==> config.mk <==
export PLATFORM = asap7
export DESIGN_NAME = cache_ctrl
export DESIGN_NICKNAME = d
export VERILOG_FILES = /design/src/rtl/cache_ctrl.sv
export SDC_FILE = /design/constraint.sdc
export NUM_CORES = 1
export LEC_CHECK = 0
export BUFFER_PORTS_ARGS = -buffer_cell BUFx3_ASAP7_75t_R
export CAP_MARGIN = 20
export CORE_MARGIN = 1.5
export CORE_UTILIZATION = 50
export CORNER = TC
export CTS_BUF_LIST = BUFx2_ASAP7_75t_R BUFx4_ASAP7_75t_R BUFx8_ASAP7_75t_R
export CTS_CLUSTER_DIAMETER = 10
export DETAILED_ROUTE_END_ITERATION = 8
export GPL_TIMING_DRIVEN = 0
export PLACE_DENSITY = 0.76
export SYNTH_ARGS = -nofsm -noshare
export SYNTH_HDL_FRONTEND = slang
export SYNTH_SLANG_ARGS = --single-unit
==> constraint.sdc <==
# times in ps, capacitances in fF
create_clock -name clk -period 290 [get_ports clk]
set_input_delay 14.5 -clock clk [delete_from_list [all_inputs] [get_ports clk]]
set_output_delay 14.5 -clock clk [all_outputs]
set_load 3 [all_outputs]
==> src/rtl/cache_ctrl.sv <==
// cache_ctrl: miss/write-through sequencer for a direct-mapped 32x4-word data cache with saturating hit/miss counters.
module cache_ctrl #(
  parameter int CNT_W = 16
) (
  input  logic             clk,
  input  logic             reset,
  input  logic             cpu_re,
  input  logic             cpu_we,
  input  logic [9:0]       cpu_addr,
  input  logic             cache_v,
  input  logic [2:0]       cache_tag,
  input  logic             mem_ready,
  output logic             stall,
  output logic             cache_we,
  output logic             w_h,
  output logic             mem_req,
  output logic             mem_wr,
  output logic [7:0]       mem_line_addr,
  output logic [CNT_W-1:0] hit_cnt,
  output logic [CNT_W-1:0] miss_cnt
);
  localparam logic [1:0] IDLE = 2'd0, RD_MEM = 2'd1, FILL = 2'd2, WR_MEM = 2'd3;
  logic [1:0]       state_q, state_d;
  logic [7:0]       addr_q, addr_d;
  logic             refill_q, refill_d;
  logic [CNT_W-1:0] hit_q, hit_d, miss_q, miss_d;
  logic             hit, rd, idle, wr;
  assign hit  = cache_v & (cache_tag == cpu_addr[9:7]);
  assign rd   = cpu_re & ~cpu_we;
  assign idle = state_q == IDLE;
  assign wr   = state_q == WR_MEM;
  always_comb begin
    state_d  = idle ? (cpu_we ? WR_MEM : (rd & ~hit) ? RD_MEM : IDLE) :
               state_q == RD_MEM ? (mem_ready ? FILL : RD_MEM) :
               state_q == FILL ? IDLE : (mem_ready ? IDLE : WR_MEM);
    addr_d   = (idle && state_d != IDLE) ? cpu_addr[9:2] : addr_q;
    refill_d = state_q == FILL;
    // The access replayed right after a fill hits, but it was already counted as a miss.
    hit_d    = (idle & rd & hit & ~refill_q & ~&hit_q) ? hit_q + CNT_W'(1) : hit_q;
    miss_d   = (idle & rd & ~hit & ~&miss_q) ? miss_q + CNT_W'(1) : miss_q;
  end
  always_ff @(posedge clk or posedge reset) begin
    if (reset) begin
      state_q  <= IDLE;
      addr_q   <= '0;
      refill_q <= 1'b0;
      hit_q    <= '0;
      miss_q   <= '0;
    end else begin
      state_q  <= state_d;
      addr_q   <= addr_d;
      refill_q <= refill_d;
      hit_q    <= hit_d;
      miss_q   <= miss_d;
    end
  end
  assign stall         = idle ? (cpu_we | (rd & ~hit)) : wr ? ~mem_ready : 1'b1;
  assign cache_we      = (state_q == FILL) | (wr & mem_ready & hit);
  assign w_h           = state_q != FILL;
  assign mem_req       = (state_q == RD_MEM) | wr;
  assign mem_wr        = wr;
  assign mem_line_addr = addr_q;
  assign hit_cnt       = hit_q;
  assign miss_cnt      = miss_q;
endmodule
* After elaboration in Yosys (flattened, before gate mapping)
Cells that the tools add are included.
Word-level totals: flip-flop bits (word level) 43, word-level logic and storage cells 46
Cells by class: $add $sub $neg 2, eq/ne operators 5, multiplexer cells 9, bitwise operators 18, reductions and logical operators 7
Operator list (count):
- $add 16x1->16 const B | 2
- $reduce_and 16->1 | 2
- $mux 2 | 6
- $and 1x1->1 | 11
- $eq 2x2->1 const B | 2
- $not 1->1 | 4
- $eq 3x3->1 | 1
- $mux 1 | 3
- $or 1x1->1 | 3
- $eq 2x1->1 const B | 1
- $logic_not 1->1 | 2
- $logic_not 2->1 | 1
- $ne 2x2->1 const B | 1
- $reduce_bool 2->1 | 1
- $logic_and 1x1->1 | 1

* Longest topological paths before layout
Gate-level depths: netlist of run 1.
word-level depth 9, gate-level depth with buffers 7, depth with buffers taken out 5

* Least setup slack after synthesis of run 1
OpenSTA, ideal clock, no wires.
path type register to register, start register miss_q[0] (netlist: miss_cnt[0]), end register miss_q[14] (netlist: miss_cnt[14]), library setup time 28.1 ps, data arrival time 313.1 ps, data required time 261.9 ps, slack -51.1 ps, stages on the path, launching flop included 7, path through DFFASRHQNx1 > OR5x1 > OR4x1 > OR5x1 > BUFx3 > OR4x1 > XNOR2x1
Between the ends: word-level cells in the longest chain between the ends 3, elaborated cells on any way between the ends 4, classes of those cells add/sub (1); bitwise (1); reduce/logical (2)
Ends and longest elaborated chain:
- start: declaration | RTL line 26 | logic [CNT_W-1:0] hit_q, hit_d, miss_q, miss_d;
- start signal: assignment | RTL line 54 | miss_q <= miss_d;
- parallel branches: the longest is 3 deep, another holds $add 16x1->16
Parallel ways; which one is timed is not known. A chain may end at the register's enable or synchronous reset.

* Worst setup path after layout of run 1
Same ends and word-level chain as after synthesis.

==> results of run 1 <==
==> cell usage after synthesis <==
library cell	n	area, um2
OAI21x1	7	0.8165
AND2x2	4	0.3499
BUFx2	5	0.3645
NAND2x1	5	0.4374
NOR2x1	13	1.137
OA21x2	2	0.2041
XNOR2x1	2	0.3499
OR4x1	18	1.837
DFFASRHQNx1	43	16.30
OR3x1	20	1.750
AO21x1	10	0.8748
XOR2x2	3	0.4811
INVx1	49	2.143
TIEHIx1	1	0.04374
OR2x2	4	0.3499
AND4x1	1	0.1021
OAI22x1	1	0.1458
NOR3x1	1	0.1604
OR5x1	6	0.6998
BUFx3	1	0.08748
XNOR2x2	26	4.170
==> routing by layer <==
layer  track usage (%)  wire (um)  part of all wire [%]
M6                   0          0                     0
M4               3.266         74                    11
M2               14.54        252                    36
M3               14.47        351                    50
M5               1.721         18                   2.6
M7                   0          0                     0
==> power by group through the flow <==
stage	logic [mW]	registers [mW]	clock network [mW]
final	0.327	0.222	0.0981
after global routing	0.341	0.224	0.105
after CTS	0.307	0.222	0.0990
after detailed placement	0.260	0.235	0
after global placement	0.257	0.235	0
after floorplan	0.174	0.230	0
==> final cells by class <==
type	count	share of cell area, %
flip-flops and latches	43	34.70
multi-input cells	124	30.23
repair buffers	107	19.77
inverters	49	4.593
tie cells	43	4.004
well taps	58	3.600
clock buffers	8	1.676
plain buffers	5	1.428
==> per-stage QoR <==
stage / cells / util, %
after floorplan: 264 / -
after global placement: 383 / 66.40
after detailed placement: 384 / 66.84
after CTS: 426 / 72.99
after global routing: 437 / 74.57
final: 437 / 74.57
==> state kept, by name, indices dropped and copies added, names as in the netlist <==
signal,count
hit_cnt,16
state_q,2
refill_q,1
miss_cnt,16
mem_line_addr,8
==> logic make-up after synthesis <==
logic type,after synthesis,share of synthesized area [%]
AOI/OAI and AO/OA,20,6.222
and+or+nand+nor,72,20.80
other,1,0.1333
buffers and inverters,55,7.911
DFF,43,49.69
xor gates and xnor gates,31,15.24
==> path summary, 6_finish.rpt <==
kind | endpoint | slack, ps | depth (start not counted)
setup / recovery | miss_cnt[14] | -22 | 5
hold / removal | mem_line_addr[0] | 7 | 4
setup reg to reg | miss_cnt[14] | -22 | 5
hold reg to reg | hit_cnt[15] | 56 | 1
max in group asynchronous | hit_cnt[8] | 211 | 5
min in group asynchronous | miss_cnt[8] | 10 | 4
==> what timing repair did <==
action,4_1_cts,5_1_grt
pin swaps,9,15
endpoints found under the hold margin,31,0
setup buffers,12,12
gates cloned,1,1
resized for setup,9,2
hold buffers,21,0
endpoints found under the setup margin,42,23
==> tightest hold or removal path: cells and delay by family <==
family                 cells  cell delay, ps
AOI/OAI and AO/OA          1              19
buffers and inverters      3              47
==> flow_metrics.env, run 1 <==
export IMPL_cts_sinks=43
export IMPL_numCtsBuffers=5
export IMPL_swShare_pct=37.32
export IMPL_worstPathRequired_ps=326
export IMPL_worstMarginPinSlew_ps=107.4
export IMPL_synthesis_area_um2=32.81
export IMPL_rows=29
export IMPL_start_kind="register"
export IMPL_p_int_mw=0.4058
export IMPL_clockBufferDepth=2
export IMPL_ant_nets=0
export IMPL_min_period_ps=312.0
export IMPL_end_kind="register"
export IMPL_critPathMaxFanout=6
export IMPL_place_ws_ps=-64.42
export IMPL_grt_use_total_pct=6.995
export IMPL_worstHoldStart="cpu_addr[2]"
export IMPL_via_per_inst=5.808
export IMPL_grt_pass1_vias=2429
export IMPL_core_area_um2=63.00
export IMPL_fmax_ghz=3.206
export IMPL_holdWs_ps=6.948
export IMPL_setup_viol=8
export IMPL_grt_pass1_wl_um=1125
export IMPL_hp_class="primary input to register"
export IMPL_final_hold_viol_count=0
export IMPL_critical_path_buf_inv_count=0
export IMPL_final_common_cell="BUFx3"
export IMPL_period_share_pct=107.6
export IMPL_die_x_um=11.10
export IMPL_ir_drop_mv=4.559
export IMPL_clk_latency_ps=53
export IMPL_mostFrequentLayoutCells="BUFx3 (85), INVx1 (48), DFFASRHQNx1 (43), TIEHIx1 (43), BUFx2 (27)"
export IMPL_powerDensity_nw_per_um2=13780
export IMPL_gp_congestion=0.5437
export IMPL_cts_root_buf="BUFx2"
export IMPL_max_cap_violations=0
export IMPL_start_util_pct=52.07
export IMPL_h_tree_depth=2
export IMPL_total_power_mw=0.6474
export IMPL_chipHeight_um=11.10
export IMPL_syn2layout_area_growth_pct=43.20
export IMPL_p_clk_share_pct=15.2
export IMPL_cp_top_family="simple AND/OR/NAND/NOR gates"
export IMPL_fin_setup_tns_ps=-88.56
export IMPL_die_area_um2=123.2
export IMPL_maxSlewViolCount=0
export IMPL_regArea_um2=16.30
export IMPL_cp_arrival_ps=347
export IMPL_pwr_share_comb_pct=50.5
export IMPL_relSlewSlack_pct=66.44
export IMPL_slowest_delay_ps=68
export IMPL_postSynthCellCount=222
export IMPL_ios=64
export IMPL_yosysWarningCount=1
export IMPL_leakage_nw=38.19
export IMPL_final_area_um2=46.98
export IMPL_drc=0
export IMPL_path_class="register to register"
export IMPL_num_vias=2538
export IMPL_cts_tree="built"
export IMPL_dp_hpwl_um=494.5
export IMPL_critPathLaunch="miss_cnt[0]"
export IMPL_worstReg2RegStart="miss_cnt[0]"
export IMPL_drive_gt1_share_pct=43.54
export IMPL_overflow=0
export IMPL_grt_max_degree=23
export IMPL_wl_um=696
export IMPL_port_buffers=61
export IMPL_path_cells="OR5x1 -> OR4x1 -> OR5x1 -> OR4x1 -> XNOR2x1"
export IMPL_final_nets=397
export IMPL_yosysSeqAreaShare_pct=49.69
export IMPL_multi_input_area_um2=14.20
export IMPL_synth_cell_type_count=21
export IMPL_diodes=0
export IMPL_total_switching_power_mw=0.2416
export IMPL_rsz0062_at_grt="yes"
export IMPL_dr_pass1_iters=4
export IMPL_power_frac_seq_pct=34.3
export IMPL_ys_ff_latch=43
export IMPL_drt_initial_drc_count=57
export IMPL_outcome="finished, violations left"
export IMPL_fill_cells=330
export IMPL_routedWlPerCell_um=1.593
export IMPL_syn_area_per_cell_um2=0.1478
export IMPL_violations="negative setup slack"
export IMPL_clock_skew_ps=4.723
export IMPL_postLayoutSetupSlackWorst_ps=-21.96
export IMPL_crit_slowest_cell="DFFASRHQNx1"
export IMPL_placed_cell_area_um2=42.11
export IMPL_path_clk_slew_ps=38
(Power assumes the default switching activity.)
==> run 2: changes to the inputs <==
ABC_AREA = 1   (was default)
PLACE_DENSITY = 0.75   (was 0.76)
==> run 2 against run 1 <==
Compared with the run above: the run now ends clean; core utilization down 5.3 points; via count grew 6.7%; sequential share of layout area is 4.3 points lower; non-clock buffer count decreased by 5; first-iteration DRC count decreased by 30%; clock skew increased by 2.5 ps; global-route usage is 1.0 points lower; clock power decreased by 18%; critical path type unchanged; largest cell class is now multi-input gates.
==> flow_metrics.env, run 2 <==
export IMPL_final_hold_viol_count=0
export IMPL_yosysTopAreaCellShare_pct=40.39
export IMPL_synthesis_area_um2=40.36
export IMPL_worstReg2RegStart="miss_cnt[6]"
export IMPL_num_vias=2708
export IMPL_dr_pass1_iters=2
export IMPL_die_area_um2=143.6
export IMPL_worstMarginPinSlew_ps=102.3
export IMPL_maxSlewViolCount=0
export IMPL_yosys_top_cells_count="INVx1 (46), DFFASRHQNx1 (43), NAND2x1 (33), NOR2x1 (33), XOR2x2 (25)"
export IMPL_yosysWarningCount=1
export IMPL_start_util_pct=52.11
export IMPL_m3_wirelength_um=356
export IMPL_min_period_ps=281.1
export IMPL_overflow=0
export IMPL_synth_ff_type="DFFASRHQNx1"
export IMPL_critPathMaxFanout=7
export IMPL_cp_depth=8
export IMPL_path_cells="NOR2x1 -> NAND2x1 -> NOR2x2 -> AND2x4 -> NOR2x2 -> BUFx3 -> NAND2x1 -> XOR2x2"
export IMPL_hp_class="primary input to asynchronous set/reset pin"
export IMPL_crit_slowest_cell="DFFASRHQNx1"
export IMPL_gp_congestion=0.5123
export IMPL_postSynthCellCount=282
export IMPL_cp_top_family="simple AND/OR/NAND/NOR gates"
export IMPL_powerDensity_nw_per_um2=13150
export IMPL_diodes=0
export IMPL_rrSetupSlack_ps=9
export IMPL_crit_path_end="miss_cnt[1]"
export IMPL_grt_pass1_wl_um=1160
export IMPL_die_x_um=11.98
export IMPL_drive_gt1_share_pct=43.09
export IMPL_final_common_cell="BUFx3"
export IMPL_yosysSeqAreaShare_pct=40.39
export IMPL_dpl_cell_count=450
export IMPL_leakage_nw=46.50
export IMPL_ys_ff_latch=43
export IMPL_rows=32
export IMPL_synthArstFlopShare_pct=100.0
export IMPL_chipHeight_um=11.98
export IMPL_cts_tree="built"
export IMPL_wl_um=699
export IMPL_relSlewSlack_pct=68.02
export IMPL_drc=0
export IMPL_synth_most_common_cell="INVx1"
export IMPL_dr_wl_m4_um=66
export IMPL_rr_worst_depth=8
export IMPL_synthDominantAreaCellType="DFFASRHQNx1"
export IMPL_drt_initial_drc_count=40
export IMPL_clk_latency_ps=56
export IMPL_mostFrequentLayoutCells="BUFx3 (83), INVx1 (45), DFFASRHQNx1 (43), TIEHIx1 (43), NOR2x1 (33)"
export IMPL_end_kind="register"
export IMPL_port_buffers=61
export IMPL_dp_hpwl_um=544.8
export IMPL_worstPathRequired_ps=330
export IMPL_synth_cell_type_count=27
export IMPL_setup_viol=0
export IMPL_synth_area_leaders="DFFASRHQNx1 (40%), XOR2x2 (9.9%), NAND2x1 (7.2%)"
export IMPL_final_nets=452
export IMPL_numCtsBuffers=5
export IMPL_clock_skew_ps=7.249
export IMPL_total_power_mw=0.7052
export IMPL_ir_drop_mv=3.371
export IMPL_critical_path_buf_inv_count=1
export IMPL_period_share_pct=96.95
export IMPL_h_tree_depth=2
export IMPL_finalNonFillerCells=498
export IMPL_max_cap_violations=0
export IMPL_grt_max_degree=23
export IMPL_cp_arrival_ps=321
export IMPL_routedWlPerCell_um=1.404
export IMPL_path_clk_slew_ps=39
export IMPL_grt_pass1_vias=2602
export IMPL_ant_nets=0
export IMPL_syn_area_per_cell_um2=0.1431
export IMPL_cts_sinks=43
export IMPL_outcome="finished, final reports clean"
export IMPL_slowest_delay_ps=76
export IMPL_fmax_ghz=3.557
export IMPL_grt_use_total_pct=5.961
export IMPL_core_area_um2=77.45
export IMPL_clockBufferDepth=2
export IMPL_wl_m2_um=247
export IMPL_cts_root_buf="BUFx2"
export IMPL_path_class="register to register"
export IMPL_start_kind="register"
export IMPL_syn2layout_area_growth_pct=32.88
export IMPL_critPathLaunch="miss_cnt[6]"
export IMPL_via_per_inst=5.438
export IMPL_ios=64
export IMPL_fin_setup_tns_ps=0
export IMPL_r2r_end="miss_cnt[1]"
## run 2: changes by cell type in the layout (fill, tap and decap cells not counted), moves of 13 or more
cell	delta
NOR2x1	+22
OAI21x1	+13
XNOR2x2	-24
OR4x1	-18
OR3x1	-18
XOR2x2	+22
NAND2x1	+28
## run 2: repair_timing
item,4_1_cts,5_1_grt
setup buffers,3,19
resized for setup,2,1
hold buffers,19,0
pin swaps,2,4
endpoints found under the setup margin,2,13
endpoints found under the hold margin,31,0
## run 2: per-stage QoR
stage	hold WS [ps]	instance area, um2	utilization (%)	worst slack [ps]
after detailed placement	38.98	49.67	64.14	-0.5497
after global placement	40.21	49.40	63.78	-0.3420
after floorplan	25.17	42.19	-	20.58
after global routing	2.393	53.63	69.24	-0.6450
final	6.399	53.63	69.24	8.856
after CTS	5.462	51.90	67.02	0.9941
## run 2: worst min-delay path, cell delays in order
cell,delay [ps]
BUFx2,15
BUFx3,16
BUFx2,18
INVx2,39
## run 2: layer usage
layer | GRT usage (%) | up-vias | share of wire, %
M6 | 0 | 0 | 0
M4 | 3.054 | 38 | 9.4
M3 | 12.56 | 107 | 51
M2 | 11.36 | 1463 | 35
M5 | 2.028 | 0 | 4.0
M1 | - | 1100 | -
M7 | 0 | - | 0
## run 2: where the power goes
| group | total [mW] | switching, mW | internal [mW] |
|---|---|---|---|
| clock network | 0.0803 | 0.0551 | 0.0252 |
| registers | 0.239 | 0.0397 | 0.199 |
| logic | 0.386 | 0.186 | 0.200 |
## run 2: cell type report
type                       instances  area (um2)
clock inverter                     1     0.05832
inverter                          54       2.537
tap                               64       1.866
clock buffer                       7      0.5103
sequential                        43       16.30
fill                             429       23.82
tie                               43       1.881
multi-input combinational        179       20.75
buffer                             4      0.8165
timing repair buffer             103       8.908
## run 2: logic make-up after synthesis
group | Yosys count | synth area share, %
other cells | 1 | 0.1084
simple gates | 110 | 28.83
flops | 43 | 40.39
xor+xnor | 29 | 11.60
buf+inv | 59 | 8.454
compound gates | 40 | 10.62
## run 2: how the worst min path moves through the flow
stage	slack, ps	startpoint	to	cells past startpoint
2_1_floorplan	25	cpu_addr[2]	mem_line_addr[0]	1
3_3_place_gp	40	cpu_addr[4]	mem_line_addr[2]	2
3_5_place_dp	39	reset	mem_line_addr[6]	2
4_1_cts	5	cpu_addr[6]	mem_line_addr[4]	4
5_1_grt	2	cpu_addr[5]	mem_line_addr[3]	4
6_report	6	reset	mem_line_addr[6]	4
==> run 3: changes to the inputs <==
CORE_ASPECT_RATIO = 1.75   (was default)
==> run 3 against run 2 <==
Compared with the run above: final area up 0.35%; global-route usage up 0.62 points; core utilization down 0.57 points; via count up 1.6%; clock-buffer cell count up 1; combinational power down 4%.
==> flow_metrics.env, run 3 (synthesis gave the netlist of run 2 again) <==
export IMPL_outcome="finished, final reports clean"
export IMPL_start_util_pct=51.50
export IMPL_ant_nets=0
export IMPL_clock_skew_ps=3.833
export IMPL_clk_latency_ps=57
export IMPL_diodes=0
export IMPL_grt_use_total_pct=6.577
export IMPL_chipHeight_um=14.88
export IMPL_grt_pass1_vias=2744
export IMPL_fill_cells=454
export IMPL_final_area_um2=53.81
export IMPL_die_x_um=9.791
export IMPL_final_common_cell="BUFx3"
export IMPL_h_tree_depth=2
export IMPL_critPathMaxFanout=10
export IMPL_end_kind="register"
export IMPL_min_period_ps=278.2
export IMPL_ir_drop_mv=4.424
export IMPL_path_clk_slew_ps=25
export IMPL_cts_root_buf="BUFx4"
export IMPL_via_per_inst=5.373
export IMPL_hp_class="primary input to asynchronous set/reset pin"
export IMPL_powerDensity_nw_per_um2=13440
export IMPL_path_class="register to register"
export IMPL_grt_max_degree=23
export IMPL_rows=43
export IMPL_maxSlewViolCount=0
export IMPL_final_hold_viol_count=0
export IMPL_r2r_end="hit_cnt[4]"
export IMPL_worstPathRequired_ps=329
export IMPL_cts_tree="built"
export IMPL_rrSetupSlack_ps=12
export IMPL_clockBufferDepth=2
export IMPL_fin_setup_tns_ps=0
export IMPL_regArea_um2=16.30
export IMPL_drt_initial_drc_count=26
export IMPL_overflow=0
export IMPL_worstMarginPinSlew_ps=104.9
export IMPL_worstReg2RegStart="hit_cnt[1]"
export IMPL_port_buffers=61
export IMPL_gp_congestion=0.5481
export IMPL_cts_sinks=43
export IMPL_dp_hpwl_um=595
export IMPL_rsz0062_at_grt="no"
export IMPL_start_kind="register"
export IMPL_wl_um=743
export IMPL_multi_input_area_um2=20.63
export IMPL_grt_pass1_wl_um=1272
export IMPL_utilization_pct=68.67
export IMPL_dr_pass1_iters=2
export IMPL_drive_gt1_share_pct=41.78
export IMPL_relSlewSlack_pct=67.21
export IMPL_max_cap_violations=0
export IMPL_period_share_pct=95.95
export IMPL_fmax_ghz=3.594
export IMPL_placed_cell_area_um2=50.32
export IMPL_cp_arrival_ps=318
export IMPL_routedWlPerCell_um=1.451
export IMPL_num_vias=2751
export IMPL_drc=0
export IMPL_mostFrequentLayoutCells="BUFx3 (75), INVx1 (45), DFFASRHQNx1 (43), TIEHIx1 (43)"
export IMPL_syn2layout_area_growth_pct=33.35
export IMPL_die_area_um2=145.7
export IMPL_ios=64
export IMPL_setup_viol=0
export IMPL_final_nets=444
export IMPL_rr_worst_depth=8
export IMPL_leakage_nw=45.72
export IMPL_numCtsBuffers=5
export IMPL_core_area_um2=78.37
-- run 3: changes by cell type in the layout (fill, tap and decap cells not counted), sizes merged --
cell  change
BUF       -7
INV       -1
-- run 3: metal layers --
layer	track usage, %	vias to the layer above	wire [um]	part of all wire [%]
M5	2.661	0	35	4.7
M7	0	-	0	0
M1	-	1084	-	-
M4	2.113	44	43	5.8
M2	12.12	1510	245	33
M3	14.85	113	418	56
M6	0	0	0	0
-- run 3: final cells by class --
cell class                 instances  area share [%]
clock buffer                       8           1.734
tie                               43           3.495
sequential                        43           30.29
buffer                             4           1.517
inverter                          54           4.714
tap                               86           4.660
timing repair buffer              95           15.25
multi-input combinational        179           38.34
-- run 3: repair_timing --
item	in CTS	in global routing
pin swaps	1	1
endpoints found under the hold margin	31	0
gates resized for setup	1	0
endpoints found under the setup margin	1	15
hold buffers	19	0
cloned	0	0
setup buffers	3	11
-- run 3: critical path, cell delays in order, from the launching register on --
cell,delay (ps)
DFFASRHQNx1,77
NOR2x2,24
NAND2x2,25
NOR2x2,25
NAND3x2,22
OAI21x1,14
BUFx6f,27
BUFx6f,28
OAI21x1,16
-- run 3: through the flow --
stage,worst slack (ps),power (mW),hold WS (ps),std cells
floorplan,20.58,0.4878,25.17,324
global placement,0.3689,0.5830,40.28,471
detailed placement,-1.863,0.5881,40.03,472
CTS,2.337,0.7122,8.496,501
global route,0.4990,0.7527,7.165,512
finish,11.76,0.7234,10.76,512
-- run 3: worst max-delay path by stage --
stage | from | endpoint | slack (ps) | cells past startpoint
global placement | state_q[1] | stall | 0.4 | 7
floorplan | miss_cnt[1] | miss_cnt[4] | 21 | 8
CTS | hit_cnt[0] | hit_cnt[7] | 2 | 8
detailed placement | state_q[1] | stall | -2 | 7
global route | hit_cnt[1] | hit_cnt[4] | 0.5 | 8
finish | hit_cnt[1] | hit_cnt[4] | 12 | 8
-- run 3: where the power goes --
group	switching (mW)	internal [mW]	leakage (nW)	total (mW)
sequential	0.0386	0.200	7.09	0.239
clock	0.0555	0.0576	1.14	0.113
combinational	0.184	0.187	37.5	0.372
